File: src/rtl/ecall_console_tx.sv
// ECALL putchar/halt service: character FIFO feeding a UART transmitter, with halt acknowledged only once drained.
// Define CONSOLE_PARITY_EN to append an even-parity bit between the data bits and the stop bit.
module ecall_console_tx #(
    parameter int CLKS_PER_BIT = 16,
    parameter int FIFO_DEPTH   = 8
) (
    input  logic                            clk,
    input  logic                            rst,
    input  logic                            putc_valid,
    input  logic [7:0]                      putc_char,
    output logic                            putc_ready,
    input  logic                            halt_req,
    output logic                            halt_done,
    output logic                            uart_tx,
    output logic                            busy,
    output logic [$clog2(FIFO_DEPTH):0]     fifo_count
);
    localparam int PTR_W  = $clog2(FIFO_DEPTH);
    localparam int CNT_W  = PTR_W + 1;
    localparam int BAUD_W = $clog2(CLKS_PER_BIT);

    typedef enum logic [2:0] {
        ST_IDLE,
        ST_START,
        ST_DATA,
        ST_PARITY,
        ST_STOP
    } state_t;

    logic [7:0]        mem [FIFO_DEPTH];
    logic [PTR_W-1:0]  wr_ptr_reg;
    logic [PTR_W-1:0]  rd_ptr_reg;
    logic [CNT_W-1:0]  count_reg;
    logic              halt_pending_reg;
    logic              halt_done_reg;

    state_t            state_reg;
    logic [BAUD_W-1:0] baud_reg;
    logic [2:0]        bit_reg;
    logic [7:0]        data_reg;
    logic              tx_reg;

    logic              push;
    logic              pop;
    logic              fifo_empty;
    logic              baud_last;
    logic [2:0]        bit_next;

    assign fifo_empty = (count_reg == '0);
    assign putc_ready = (count_reg != CNT_W'(FIFO_DEPTH)) && !halt_pending_reg;
    assign push       = putc_valid && putc_ready;
    assign baud_last  = (baud_reg == BAUD_W'(CLKS_PER_BIT - 1));
    assign bit_next   = bit_reg + 3'd1;
    // The head is popped either from IDLE or at the last cycle of a stop bit, so frames chain without a gap.
    assign pop        = !fifo_empty &&
                        ((state_reg == ST_IDLE) || ((state_reg == ST_STOP) && baud_last));

    assign uart_tx    = tx_reg;
    assign busy       = !fifo_empty || (state_reg != ST_IDLE);
    assign halt_done  = halt_done_reg;
    assign fifo_count = count_reg;

    always_ff @(posedge clk) begin
        if (push) begin
            mem[wr_ptr_reg] <= putc_char;
        end
    end

    always_ff @(posedge clk) begin
        if (rst) begin
            wr_ptr_reg       <= '0;
            rd_ptr_reg       <= '0;
            count_reg        <= '0;
            halt_pending_reg <= 1'b0;
            halt_done_reg    <= 1'b0;
        end else begin
            if (push) begin
                wr_ptr_reg <= wr_ptr_reg + PTR_W'(1);
            end
            if (pop) begin
                rd_ptr_reg <= rd_ptr_reg + PTR_W'(1);
            end
            case ({push, pop})
                2'b10:   count_reg <= count_reg + CNT_W'(1);
                2'b01:   count_reg <= count_reg - CNT_W'(1);
                default: count_reg <= count_reg;
            endcase
            if (halt_req) begin
                halt_pending_reg <= 1'b1;
            end
            if (halt_pending_reg && fifo_empty && (state_reg == ST_IDLE)) begin
                halt_done_reg <= 1'b1;
            end
        end
    end

    always_ff @(posedge clk) begin
        if (rst) begin
            state_reg <= ST_IDLE;
            baud_reg  <= '0;
            bit_reg   <= '0;
            data_reg  <= '0;
            tx_reg    <= 1'b1;
        end else begin
            case (state_reg)
                ST_IDLE: begin
                    baud_reg <= '0;
                    if (pop) begin
                        data_reg  <= mem[rd_ptr_reg];
                        state_reg <= ST_START;
                        tx_reg    <= 1'b0;
                    end
                end
                ST_START: begin
                    if (baud_last) begin
                        baud_reg  <= '0;
                        bit_reg   <= '0;
                        state_reg <= ST_DATA;
                        tx_reg    <= data_reg[0];
                    end else begin
                        baud_reg <= baud_reg + BAUD_W'(1);
                    end
                end
                ST_DATA: begin
                    if (baud_last) begin
                        baud_reg <= '0;
                        if (bit_reg == 3'd7) begin
`ifdef CONSOLE_PARITY_EN
                            state_reg <= ST_PARITY;
                            tx_reg    <= ^data_reg;
`else
                            state_reg <= ST_STOP;
                            tx_reg    <= 1'b1;
`endif
                        end else begin
                            bit_reg <= bit_next;
                            tx_reg  <= data_reg[bit_next];
                        end
                    end else begin
                        baud_reg <= baud_reg + BAUD_W'(1);
                    end
                end
                ST_PARITY: begin
                    if (baud_last) begin
                        baud_reg  <= '0;
                        state_reg <= ST_STOP;
                        tx_reg    <= 1'b1;
                    end else begin
                        baud_reg <= baud_reg + BAUD_W'(1);
                    end
                end
                ST_STOP: begin
                    if (baud_last) begin
                        baud_reg <= '0;
                        if (pop) begin
                            data_reg  <= mem[rd_ptr_reg];
                            state_reg <= ST_START;
                            tx_reg    <= 1'b0;
                        end else begin
                            state_reg <= ST_IDLE;
                            tx_reg    <= 1'b1;
                        end
                    end else begin
                        baud_reg <= baud_reg + BAUD_W'(1);
                    end
                end
                default: begin
                    state_reg <= ST_IDLE;
                    tx_reg    <= 1'b1;
                end
            endcase
        end
    end
endmodule

File: config.mk
export PLATFORM = ihp-sg13g2
export DESIGN_NAME = ecall_console_tx
export DESIGN_NICKNAME = d
export VERILOG_FILES = /design/src/rtl/ecall_console_tx.sv
export SDC_FILE = /design/constraint.sdc
export NUM_CORES = 1
export LEC_CHECK = 0
export ABC_AREA = 1
export BUFFER_PORTS_ARGS = -buffer_cell sg13g2_buf_2
export CAP_MARGIN = 15
export CELL_PAD_IN_SITES_DETAIL_PLACEMENT = 1
export CELL_PAD_IN_SITES_GLOBAL_PLACEMENT = 2
export CORE_MARGIN = 30
export CORE_UTILIZATION = 44
export DETAILED_ROUTE_END_ITERATION = 10
export PLACE_DENSITY_LB_ADDON = 0.1
export SLEW_MARGIN = 40
export SYNTH_ARGS = -nofsm -noshare
export SYNTH_HDL_FRONTEND = slang
export SYNTH_SLANG_ARGS = --single-unit
export TNS_END_PERCENT = 100
File: constraint.sdc
create_clock -name clk -period 1.95 [get_ports clk]
set_input_delay 0.2925 -clock clk [delete_from_list [all_inputs] [get_ports clk]]
set_output_delay 0.2925 -clock clk [all_outputs]
set_load 0.02 [all_outputs]
* Word level (Yosys, flattened, before mapping)
Memories as Yosys holds them, arrays and structs flattened. A register that Yosys moved wholly into a read port is not among the register bits.
Index checks and enable logic that the tools add are counted.
** Storage, ports and cells
- Memories :: 1
- Word-level logic and storage cells :: 88
- Bits in registers :: 31
- Input port bits :: 12
- Output and inout port bits :: 8
- RAM bits :: 64
** Memories
- mem :: depth 8, width 8, rd ports 1, clocked after Yosys merged registers in 1, wr ports 1, line 30 : logic [7:0] mem [FIFO_DEPTH];
** Operators by class
- Multiplexer cells :: 32
- Add/sub/neg operators :: 6
- Equality and inequality tests :: 16
- Order comparisons :: 1
- Reduce and logical (&&, ||, !) cells :: 22
** Operators by type and width (number)
- 3-bit two-way mux :: 11
- 8-bit two-way mux :: 2
- 4-bit case mux with 2 select lines :: 2
- 8-bit case mux with 2 select lines :: 1
- 3-bit case mux with 5 select lines :: 1
- 2-bit != test (second input constant) :: 7
- 1-bit two-way mux :: 11
- 3-bit by 1-bit adder with 3-bit output (second input constant) :: 3
- 4-bit by 1-bit adder with 4-bit output (second input constant) :: 2
- 2-bit nonzero test :: 4
- 3-bit by 2-bit equality test with 1-bit output (second input constant) :: 2
- 3-bit equality test (second input constant) :: 2
- 1-bit logical AND :: 6
- 3-bit case mux with 2 select lines :: 1
- 6-bit AND reduction :: 1
- 1-bit case mux with 5 select lines :: 1
- 5-bit AND reduction :: 1
- 4-bit equality test (second input constant) :: 1
- 4-bit zero test :: 1
- 3-bit by 4-bit < comparator with 1-bit output (second input constant) :: 1
- 4-bit two-way mux :: 1
- 4-bit != test (second input constant) :: 1
- 4-bit AND reduction :: 1
- 4-bit OR reduction :: 1
- other kinds (10) :: 12

* Logic depth before layout (Yosys ltp)
Gate-level depths: netlist of run 1.
- Depth after elaboration :: 7
- Depth in mapped cells :: 12
- Depth with buffers taken out :: 12

* Worst setup path after synthesis of run 1
OpenSTA, ideal clock, no wires.
- Path kind :: register to register
- From :: register count_reg[0], in the netlist fifo_count[0]
- To :: memory mem[7][7]
- Path slack :: 0.761 ns
- Setup time :: 0.122 ns
- Stages on the path, launching flop included :: 11
- Data arrival time :: 1.067 ns
- Clock period less this slack :: 1.189 ns
- Data required time :: 1.828 ns
- Buffers on the path :: 2
- Path through :: dfrbpq_1 -> nor2_1 -> nand3_1 -> nand3_1 -> buf_4 -> nor2_2 -> nand2_1 -> nor2_2 -> buf_8 -> nor2_1 -> a21oi_1
** Between the ends
- Cells in the longest elaborated chain, start to end :: 5
** Ends and longest elaborated chain
- start: declaration :: line 33 : logic [CNT_W-1:0] count_reg;
- start signal: assignment :: line 84 : 2'b10: count_reg <= count_reg + CNT_W'(1);
- start signal: assignment :: line 85 : 2'b01: count_reg <= count_reg - CNT_W'(1);
- start signal: assignment :: line 86 : default: count_reg <= count_reg;
- 4-bit != test :: line 50 : assign putc_ready = (count_reg != CNT_W'(FIFO_DEPTH)) && !halt_pending_reg;
- 1-bit logical AND :: line 50
- 1-bit logical AND :: line 51 : assign push = putc_valid && putc_ready;
- 1-bit two-way mux :: line 64 : if (push) begin
- 1-bit two-way mux (implied by the code) :: line 65 : mem[wr_ptr_reg] <= putc_char;
- end: declaration :: line 30
No other way between the ends.

* Final worst setup path of run 1
- From :: register count_reg[0], in the netlist fifo_count[0]
- To :: memory mem[2][5]
Same word-level chain as after synthesis.

==> impl_metrics.ini, run 1 <==
[worst_setup_path]
crit_fanout = 8
worst_ep_required_time_ns = 2.11
reg2regPathDepth = 7
rrSetupSlack_ns = 0.29
worstReg2RegEnd = mem[2][5]
end_kind = flip-flop
critical_path_class = flip-flop to flip-flop
worstPathArrival_ns = 1.82
rr_startpoint = fifo_count[0]
cp-start-kind = flip-flop

[clocking]
clk_pin_slew_ns = 0.03
cts_tree = done
htreeDepth = 4
clock-root-buffer = buf_8
cts_setup_buffers = 0
clk_latency_ns = 0.30
numCtsBuffers = 17
clock_sinks = 98
cts_buffer_depth = 2
hold_buffers = 0
cts_resized = 0

[yosys]
synthCells = 555
yosysUniqueCellTypes = 25
synth-simple-area-share = 0.225
syn_avg_cell_area_um2 = 15.5
synth-compound-area-share = 0.148
yosysWarnings = 1
synth_largest_area_cell = dfrbpq_1
ys_ff_latch = 98
synth_area_um2 = 8630
yosys-mux-area-fraction = 0
synth_comb_area_leader = simple AND/OR/NAND/NOR gates
seq_area_frac_synth = 0.557
synth_top_area_frac = 0.557
synthXorXnorAreaFrac = 0.00673
synth_area_leaders = dfrbpq_1 56%, o21ai_1 9.0%, nand2_1 7.0%

[floorplan]
initial_core_util = 0.454
die_y_um = 200
die_w_um = 200
dieArea_um2 = 40000
row_count = 36
ios = 20
n_tap_cell = 0
core_area_um2 = 19000

[drt]
drc = 0
num_vias = 3934
drt-total-wl_um = 16700
postRouteAntennaNets = 0
dr.pass1.iters = 4
wl_per_cell_um = 23.4
vias_per_cell = 5.50
drt-initial-drc-count = 209

[timing]
fmax_mhz = 603
fin_skew_ns = 0.0141
slew_viol_final = 0
setup_violations = 0
hold_viol_final = 0
finalCritPeriodShare = 0.851
min_period_ns = 1.66
fin_tns_setup_ns = 0
tightest_slew_ns = 0.357
relSlewSlack = 0.858
drv_fanout = 1
rsz0062_at_grt = no

[final_layout]
layout_common_cells = 98 x dfrbpq_1, 98 x tiehi, 86 x o21ai_1, 83 x nand2_1, 66 x inv_1
fillers = 1333
syn_to_final_growth_pct = 20.3
drive_gt1_frac = 0.0825
nets = 715
n_antenna_cell = 0
largest_register_ff_count = 64
utilization = 0.546

[min_path]
hp-class = primary input to flip-flop
whs_path_depth = 2
hold_path.startpoint = rst
min_to = bit_reg[2]

[placed_design]
dp_hpwl_um = 12800
gp_congestion = 0.474
io_buffers = 19

[power_and_ir_drop]
ir_worst_vdd_mv = 28.8
fin_total_pwr_mw = 6.55
power.density_nw_per_um2 = 631
leakage_nw = 515

[global_route]
grt_first_pass_wirelength_um = 26700
grt_usage = 0.0583
antenna_found_initial = 0
grt_max_degree = 17
grt_pass1_vias = 4089
grt_remaining_overflow = 0

[status]
status = complete, but fails checks
violations = max-fanout violations

[run]
cap_violations = 0
-- cell type report --
cell class	count	area, um^2	share of cell area
repair buffers	57	450	0.0434
clock buffers	17	749	0.0722
multi-input cells	376	3280	0.316
inverters	55	308	0.0297
clock inverters	14	76.2	0.00734
flip-flops and latches	98	4800	0.463
tie cells	98	711	0.0685
-- logic make-up after synthesis --
| kind of cell | Yosys count |
|---|---|
| AOI/OAI and AO/OA | 140 |
| xor gates and xnor gates | 4 |
| buffers and inverters | 80 |
| DFF | 98 |
| other | 1 |
| and+or+nand+nor | 232 |
-- Yosys cell counts --
cell	count
nor3_2	2
nor2b_2	1
buf_2	9
tiehi	1
nand2_2	10
inv_4	1
nand3_1	50
dfrbpq_1	98
nor3_1	12
a22oi_1	3
buf_4	2
nor2b_1	2
inv_1	52
a21oi_1	50
xnor2_1	4
and2_1	1
buf_8	1
nor2_2	5
nor2_1	32
nand2b_1	34
o21ai_1	86
nand2_1	83
inv_2	2
buf_1	13
a21oi_2	1
-- layer usage --
layer,share of wire,global-route usage,routed length [um]
Metal5,0,0,0
Metal2,0.59,0.157,9870
Metal3,0.39,0.0846,6570
Metal4,0.016,0,261
-- per-stage QoR --
step                area (um^2)  hold slack [ns]  setup slack, ns  cells
floorplan                  9330            0.257            0.761    652
global placement           9550            0.276            0.423    684
detailed placement         9550            0.280            0.298    684
CTS                       10400            0.143            0.277    715
global route              10400            0.134           0.0943    715
finish                    10400            0.156            0.290    715
-- power by group --
part,switching (mW),total (mW),internal (mW)
combinational,0.750,1.19,0.438
sequential,0.161,3.49,3.33
clock,0.629,1.88,1.25
total,1.54,6.55,5.01
-- worst max path at each step --
stage,startpoint,to,slack (ns)
3_5_place_dp,fifo_count[0],mem[2][1],0.30
2_1_floorplan,fifo_count[0],mem[7][7],0.76
5_1_grt,fifo_count[0],mem[2][5],0.09
3_3_place_gp,fifo_count[0],mem[2][1],0.42
6_report,fifo_count[0],mem[2][5],0.29
4_1_cts,fifo_count[0],mem[2][1],0.28
-- critical path, cell delays in order (launching register included) --
cell	delay, ns
dfrbpq_1	0.25
nor2_1	0.09
nand3_1	0.06
nand3_1	0.30
nor2_1	0.31
nand2_2	0.21
buf_1	0.19
o21ai_1	0.11
No activity file was read; power rests on OpenSTA's default activity.
==> run 2, diff against run 1 <==
--- a/config.mk
+++ b/config.mk
@@ -5,13 +5,12 @@
 export SDC_FILE = /design/constraint.sdc
 export NUM_CORES = 1
 export LEC_CHECK = 0
-export ABC_AREA = 1
 export BUFFER_PORTS_ARGS = -buffer_cell sg13g2_buf_2
 export CAP_MARGIN = 15
 export CELL_PAD_IN_SITES_DETAIL_PLACEMENT = 1
 export CELL_PAD_IN_SITES_GLOBAL_PLACEMENT = 2
 export CORE_MARGIN = 30
-export CORE_UTILIZATION = 44
+export CORE_UTILIZATION = 45
 export DETAILED_ROUTE_END_ITERATION = 10
 export PLACE_DENSITY_LB_ADDON = 0.1
 export SLEW_MARGIN = 40
==> impl_metrics.ini, run 2 <==
[status]
status = complete, but fails checks
violations = max-fanout violations

[yosys]
seq_area_frac_synth = 0.562
ys_ff_latch = 98
yosysWarnings = 1
synth_largest_area_cell = dfrbpq_1
yosysUniqueCellTypes = 32
synth_area_leaders = dfrbpq_1 56%, mux2_1 14%, mux4_1 7.1%
yosysMostFrequentCell = dfrbpq_1
synth_area_um2 = 8540
syn_avg_cell_area_um2 = 22.0
synthFlopType = dfrbpq_1
synth_top_area_frac = 0.562
synthCells = 389
synthTopCellsByCount = 98 x dfrbpq_1, 65 x mux2_1, 34 x a21oi_1, 20 x buf_1, 20 x nor2_1

[worst_setup_path]
worst_ep_required_time_ns = 2.18
slowest_stage = nand4_1
rrSetupSlack_ns = 0.35
rr_startpoint = fifo_count[0]
worst-path-buf-inv = 0
critical_path_class = flip-flop to flip-flop
crit_chain = nor3_2 -> a21oi_1 -> nand4_1 -> mux2_1
reg2regPathDepth = 4
worstReg2RegEnd = mem[1][3]
crit_fanout = 8
critPathMaxStageDelay_ns = 0.63
worstPathArrival_ns = 1.83
path_depth = 4
end_kind = flip-flop
cp-start-kind = flip-flop
critical_path.top_delay_family = simple AND/OR/NAND/NOR gates

[power_and_ir_drop]
power_frac_comb = 0.192
p_clk_frac = 0.202
power.switching_mw = 1.22
ir_worst_vdd_mv = 7.38
fin_total_pwr_mw = 5.75
power.density_nw_per_um2 = 590
seqPwrFrac = 0.606
p_int_mw = 4.53
swShare = 0.212
leakage_nw = 558

[clocking]
clk_latency_ns = 0.34
cts_buffer_depth = 2
numCtsBuffers = 17
cts_setup_buffers = 0
clock_sinks = 98
cts_tree = done
clock-root-buffer = buf_4
hold_buffers = 0
cts_resized = 0
htreeDepth = 4
clk_pin_slew_ns = 0.04

[min_path]
min_to = baud_reg[0]
whs_path_depth = 2
hold_path.startpoint = rst
hp-class = primary input to flip-flop

[timing]
slew_viol_final = 0
tightest_slew_ns = 0.678
fin_tns_setup_ns = 0
setup_violations = 0
min_period_ns = 1.60
fmax_mhz = 625
drv_fanout = 1
rsz0062_at_grt = no
hold_viol_final = 0
relSlewSlack = 0.730
fin_skew_ns = 0.00259
hold_ws_ns = 0.113
finalCritPeriodShare = 0.820
layout_setup_ws_ns = 0.351

[final_layout]
syn_to_final_growth_pct = 14.1
multi_input_area_um2 = 3320
fillers = 1191
fin_area_um2 = 9750
final_cells = 526
n_antenna_cell = 0
nets = 526
layout_common_cells = 98 x dfrbpq_1, 98 x tiehi, 65 x mux2_1, 34 x a21oi_1
drive_gt1_frac = 0.0798
utilization = 0.522
largest_register_ff_count = 64
seq_area_um2 = 4800

[placed_design]
gp_congestion = 0.483
dpl_cell_area_um2 = 9280
io_buffers = 19
place_inst = 495
pre_cts_ws_ns = 0.292
dp_hpwl_um = 10200

[drt]
drt-total-wl_um = 13800
vias_per_cell = 5.67
drt-initial-drc-count = 128
postRouteAntennaNets = 0
dr.pass1.iters = 4
drc = 0
num_vias = 2985
wl_per_cell_um = 26.2

[global_route]
grt_pass1_vias = 3341
antenna_found_initial = 0
grt_usage = 0.0498
grt_max_degree = 17
grt_remaining_overflow = 0
grt_first_pass_wirelength_um = 22100

[floorplan]
n_tap_cell = 0
core_area_um2 = 18700
die_y_um = 198
die_w_um = 198
dieArea_um2 = 39100
row_count = 36
ios = 20
initial_core_util = 0.457

[run]
cap_violations = 0
[run 2: cell types whose count changed after synthesis, sizes merged, moves of 29 or more]
cell    delta
mux2      +65
nand2b    -29
nand2     -86
nand3     -41
inv       -43
o21ai     -68
[run 2: layer usage]
| layer | wire length, um | GRT usage | share of wire |
|---|---|---|---|
| Metal5 | 0 | 0 | 0 |
| Metal4 | 7 | 0 | 0.00051 |
| Metal3 | 6050 | 0.0780 | 0.44 |
| Metal2 | 7710 | 0.126 | 0.56 |
[run 2: cell families (layout without fill, tap and decap cells)]
logic type	count (synthesis)	in the layout	share of synthesized area
DFF	98	98	0.562
and+or+nand+nor	89	89	0.0956
muxes	81	81	0.210
AOI/OAI and AO/OA	62	62	0.0701
buffers and inverters	50	90	0.0480
xor gates and xnor gates	8	8	0.0136
other	1	98	0.000850
[run 2: worst register-to-register path: cells and delay by family (launching register included)]
kind / cells / stage delay [ns]
DFF: 1 / 0.26
AOI/OAI and AO/OA: 1 / 0.23
muxes: 1 / 0.26
and+or+nand+nor: 2 / 0.74
[run 2: power by group through the flow]
stage               logic, mW  clock network (mW)  registers, mW
floorplan               0.898                   0           3.47
finish                   1.10                1.16           3.48
global route             1.23                1.28           3.53
CTS                      1.13                1.19           3.49
global placement         1.09                   0           3.51
detailed placement       1.12                   0           3.52
[run 2: worst max path at each step]
stage	from	to	slack, ns
after floorplan	fifo_count[0]	mem[0][0]	0.77
after global placement	putc_valid	mem[5][6]	0.32
after detailed placement	putc_valid	mem[1][3]	0.29
after CTS	fifo_count[0]	mem[1][3]	0.32
after global routing	fifo_count[0]	mem[1][4]	0.13
final	fifo_count[0]	mem[1][3]	0.35
[run 2: layout make-up]
class	instances	area share
Inverter	12	0.00670
Timing Repair Buffer	47	0.0389
Multi-Input combinational cell	240	0.341
Clock inverter	14	0.00782
Sequential cell	98	0.493
Clock buffer	17	0.0402
Tie cell	98	0.0730
==> run 3, diff against run 2 <==
==> constraint.sdc (replaced) <==
create_clock -name clk -period 1.5 [get_ports clk]
set_input_delay 0.225 -clock clk [delete_from_list [all_inputs] [get_ports clk]]
set_output_delay 0.225 -clock clk [all_outputs]
set_load 0.02 [all_outputs]
==> impl_metrics.ini, run 3 (synthesis gave the netlist of run 2 again) <==
[placed_design]
dp_hpwl_um = 10400
io_buffers = 19
place_inst = 502
dpl_cell_area_um2 = 9410
gp_congestion = 0.484

[floorplan]
die_y_um = 198
n_tap_cell = 0
row_count = 36
core_area_um2 = 18700
die_w_um = 198
dieArea_um2 = 39100
ios = 20
initial_core_util = 0.457

[final_layout]
drive_gt1_frac = 0.0989
nets = 536
n_antenna_cell = 0
largest_register_ff_count = 64
final_cells = 536
fin_area_um2 = 9900
fillers = 1189
syn_to_final_growth_pct = 15.9
layout_common_cells = 98 x dfrbpq_1, 98 x tiehi, 65 x mux2_1, 34 x a21oi_1

[global_route]
grt_pass1_vias = 3387
grt_remaining_overflow = 0
grt_usage = 0.0512
antenna_found_initial = 0
grt_max_degree = 17
grt_first_pass_wirelength_um = 22900

[drt]
num_vias = 3026
drt-initial-drc-count = 146
wl_per_cell_um = 26.9
drt-total-wl_um = 14400
postRouteAntennaNets = 0
vias_per_cell = 5.65
drc = 0
dr.pass1.iters = 4

[clocking]
clk_pin_slew_ns = 0.04
clock_sinks = 98
cts_resized = 0
cts_buffer_depth = 2
htreeDepth = 4
clk_latency_ns = 0.34
cts_tree = done
numCtsBuffers = 17
clock-root-buffer = buf_4

[power_and_ir_drop]
p_clk_frac = 0.199
swShare = 0.213
ir_worst_vdd_mv = 7.84
power_frac_comb = 0.200
power.density_nw_per_um2 = 764
leakage_nw = 552
power.switching_mw = 1.61
p_int_mw = 5.95
seqPwrFrac = 0.602

[timing]
tightest_slew_ns = 0.348
setup_violations = 0
fin_skew_ns = 0.00536
drv_fanout = 1
slew_viol_final = 0
rsz0062_at_grt = no
hold_viol_final = 0
fmax_mhz = 731
finalCritPeriodShare = 0.912
min_period_ns = 1.37
relSlewSlack = 0.861
fin_tns_setup_ns = 0

[worst_setup_path]
crit_fanout = 8
critical_path_class = flip-flop to flip-flop
cp-start-kind = flip-flop
end_kind = flip-flop
worst_ep_required_time_ns = 1.72
worstPathArrival_ns = 1.58

[min_path]
hp-class = primary input to flip-flop

[status]
status = complete, but fails checks
violations = max-fanout violations

[run]
cap_violations = 0
==> run 3: cell count changes in the layout (fill, tap and decap cells not counted) <==
cell	change
buf_2	+5
buf_4	+3
buf_8	+3
buf_1	-1
==> run 3: final timing paths <==
kind                            cells after the start  slack, ns                to          start
worst max-delay path                                6       0.13         mem[7][5]  fifo_count[1]
worst min register to register                      2       0.29         halt_done      halt_done
worst min-delay path                                3       0.06  halt_pending_reg       halt_req
worst max register to register                      6       0.13         mem[7][5]  fifo_count[1]
==> run 3: layout make-up <==
| class | count | area (um^2) | share of cell area |
|---|---|---|---|
| Multi-Input combinational cell | 240 | 3320 | 0.335 |
| Timing Repair Buffer | 57 | 532 | 0.0537 |
| Sequential cell | 98 | 4800 | 0.485 |
| Clock buffer | 17 | 392 | 0.0396 |
| Inverter | 12 | 65.3 | 0.00660 |
| Tie cell | 98 | 711 | 0.0719 |
| Clock inverter | 14 | 76.2 | 0.00770 |
==> run 3: what timing repair did <==
action / CTS / global route
setup endpoints to repair: 0 / 3
hold buffers: 0 / 0
setup buffers: 0 / 3
==> run 3: worst max-delay path, stage by stage (launching register included) <==
cell and delay [ns]:
dfrbpq_1 0.25, nor3_2 0.08, a21oi_1 0.14, buf_1 0.13, nand3_1 0.14, or2_1 0.30
mux2_1 0.19
==> run 3: power groups by stage <==
stage,combinational (mW),clock (mW),sequential [mW]
after CTS,1.51,1.54,4.56
final,1.51,1.50,4.55
after detailed placement,1.49,0,4.59
after floorplan,1.17,0,4.51
after global placement,1.47,0,4.58
after global routing,1.68,1.64,4.60
==> run 3: metal layers <==
metal | vias up | GRT usage | wire (um)
Metal1 | 1654 | - | -
Metal2 | 1355 | 0.132 | 8220
Metal3 | 17 | 0.0791 | 6050
Metal4 | 0 | 0 | 123
Metal5 | - | 0 | 0
==> run 3: through the flow <==
step | setup slack, ns | utilization | power [mW] | hold WS (ns)
6_report | 0.132 | 0.530 | 7.56 | 0.0600
5_1_grt | 0.0252 | 0.530 | 7.92 | 0.0284
4_1_cts | 0.0944 | 0.529 | 7.60 | 0.0423
3_5_place_dp | 0.149 | 0.503 | 6.09 | 0.287
3_3_place_gp | 0.171 | 0.503 | 6.05 | 0.272
2_1_floorplan | 0.316 | - | 5.68 | 0.271
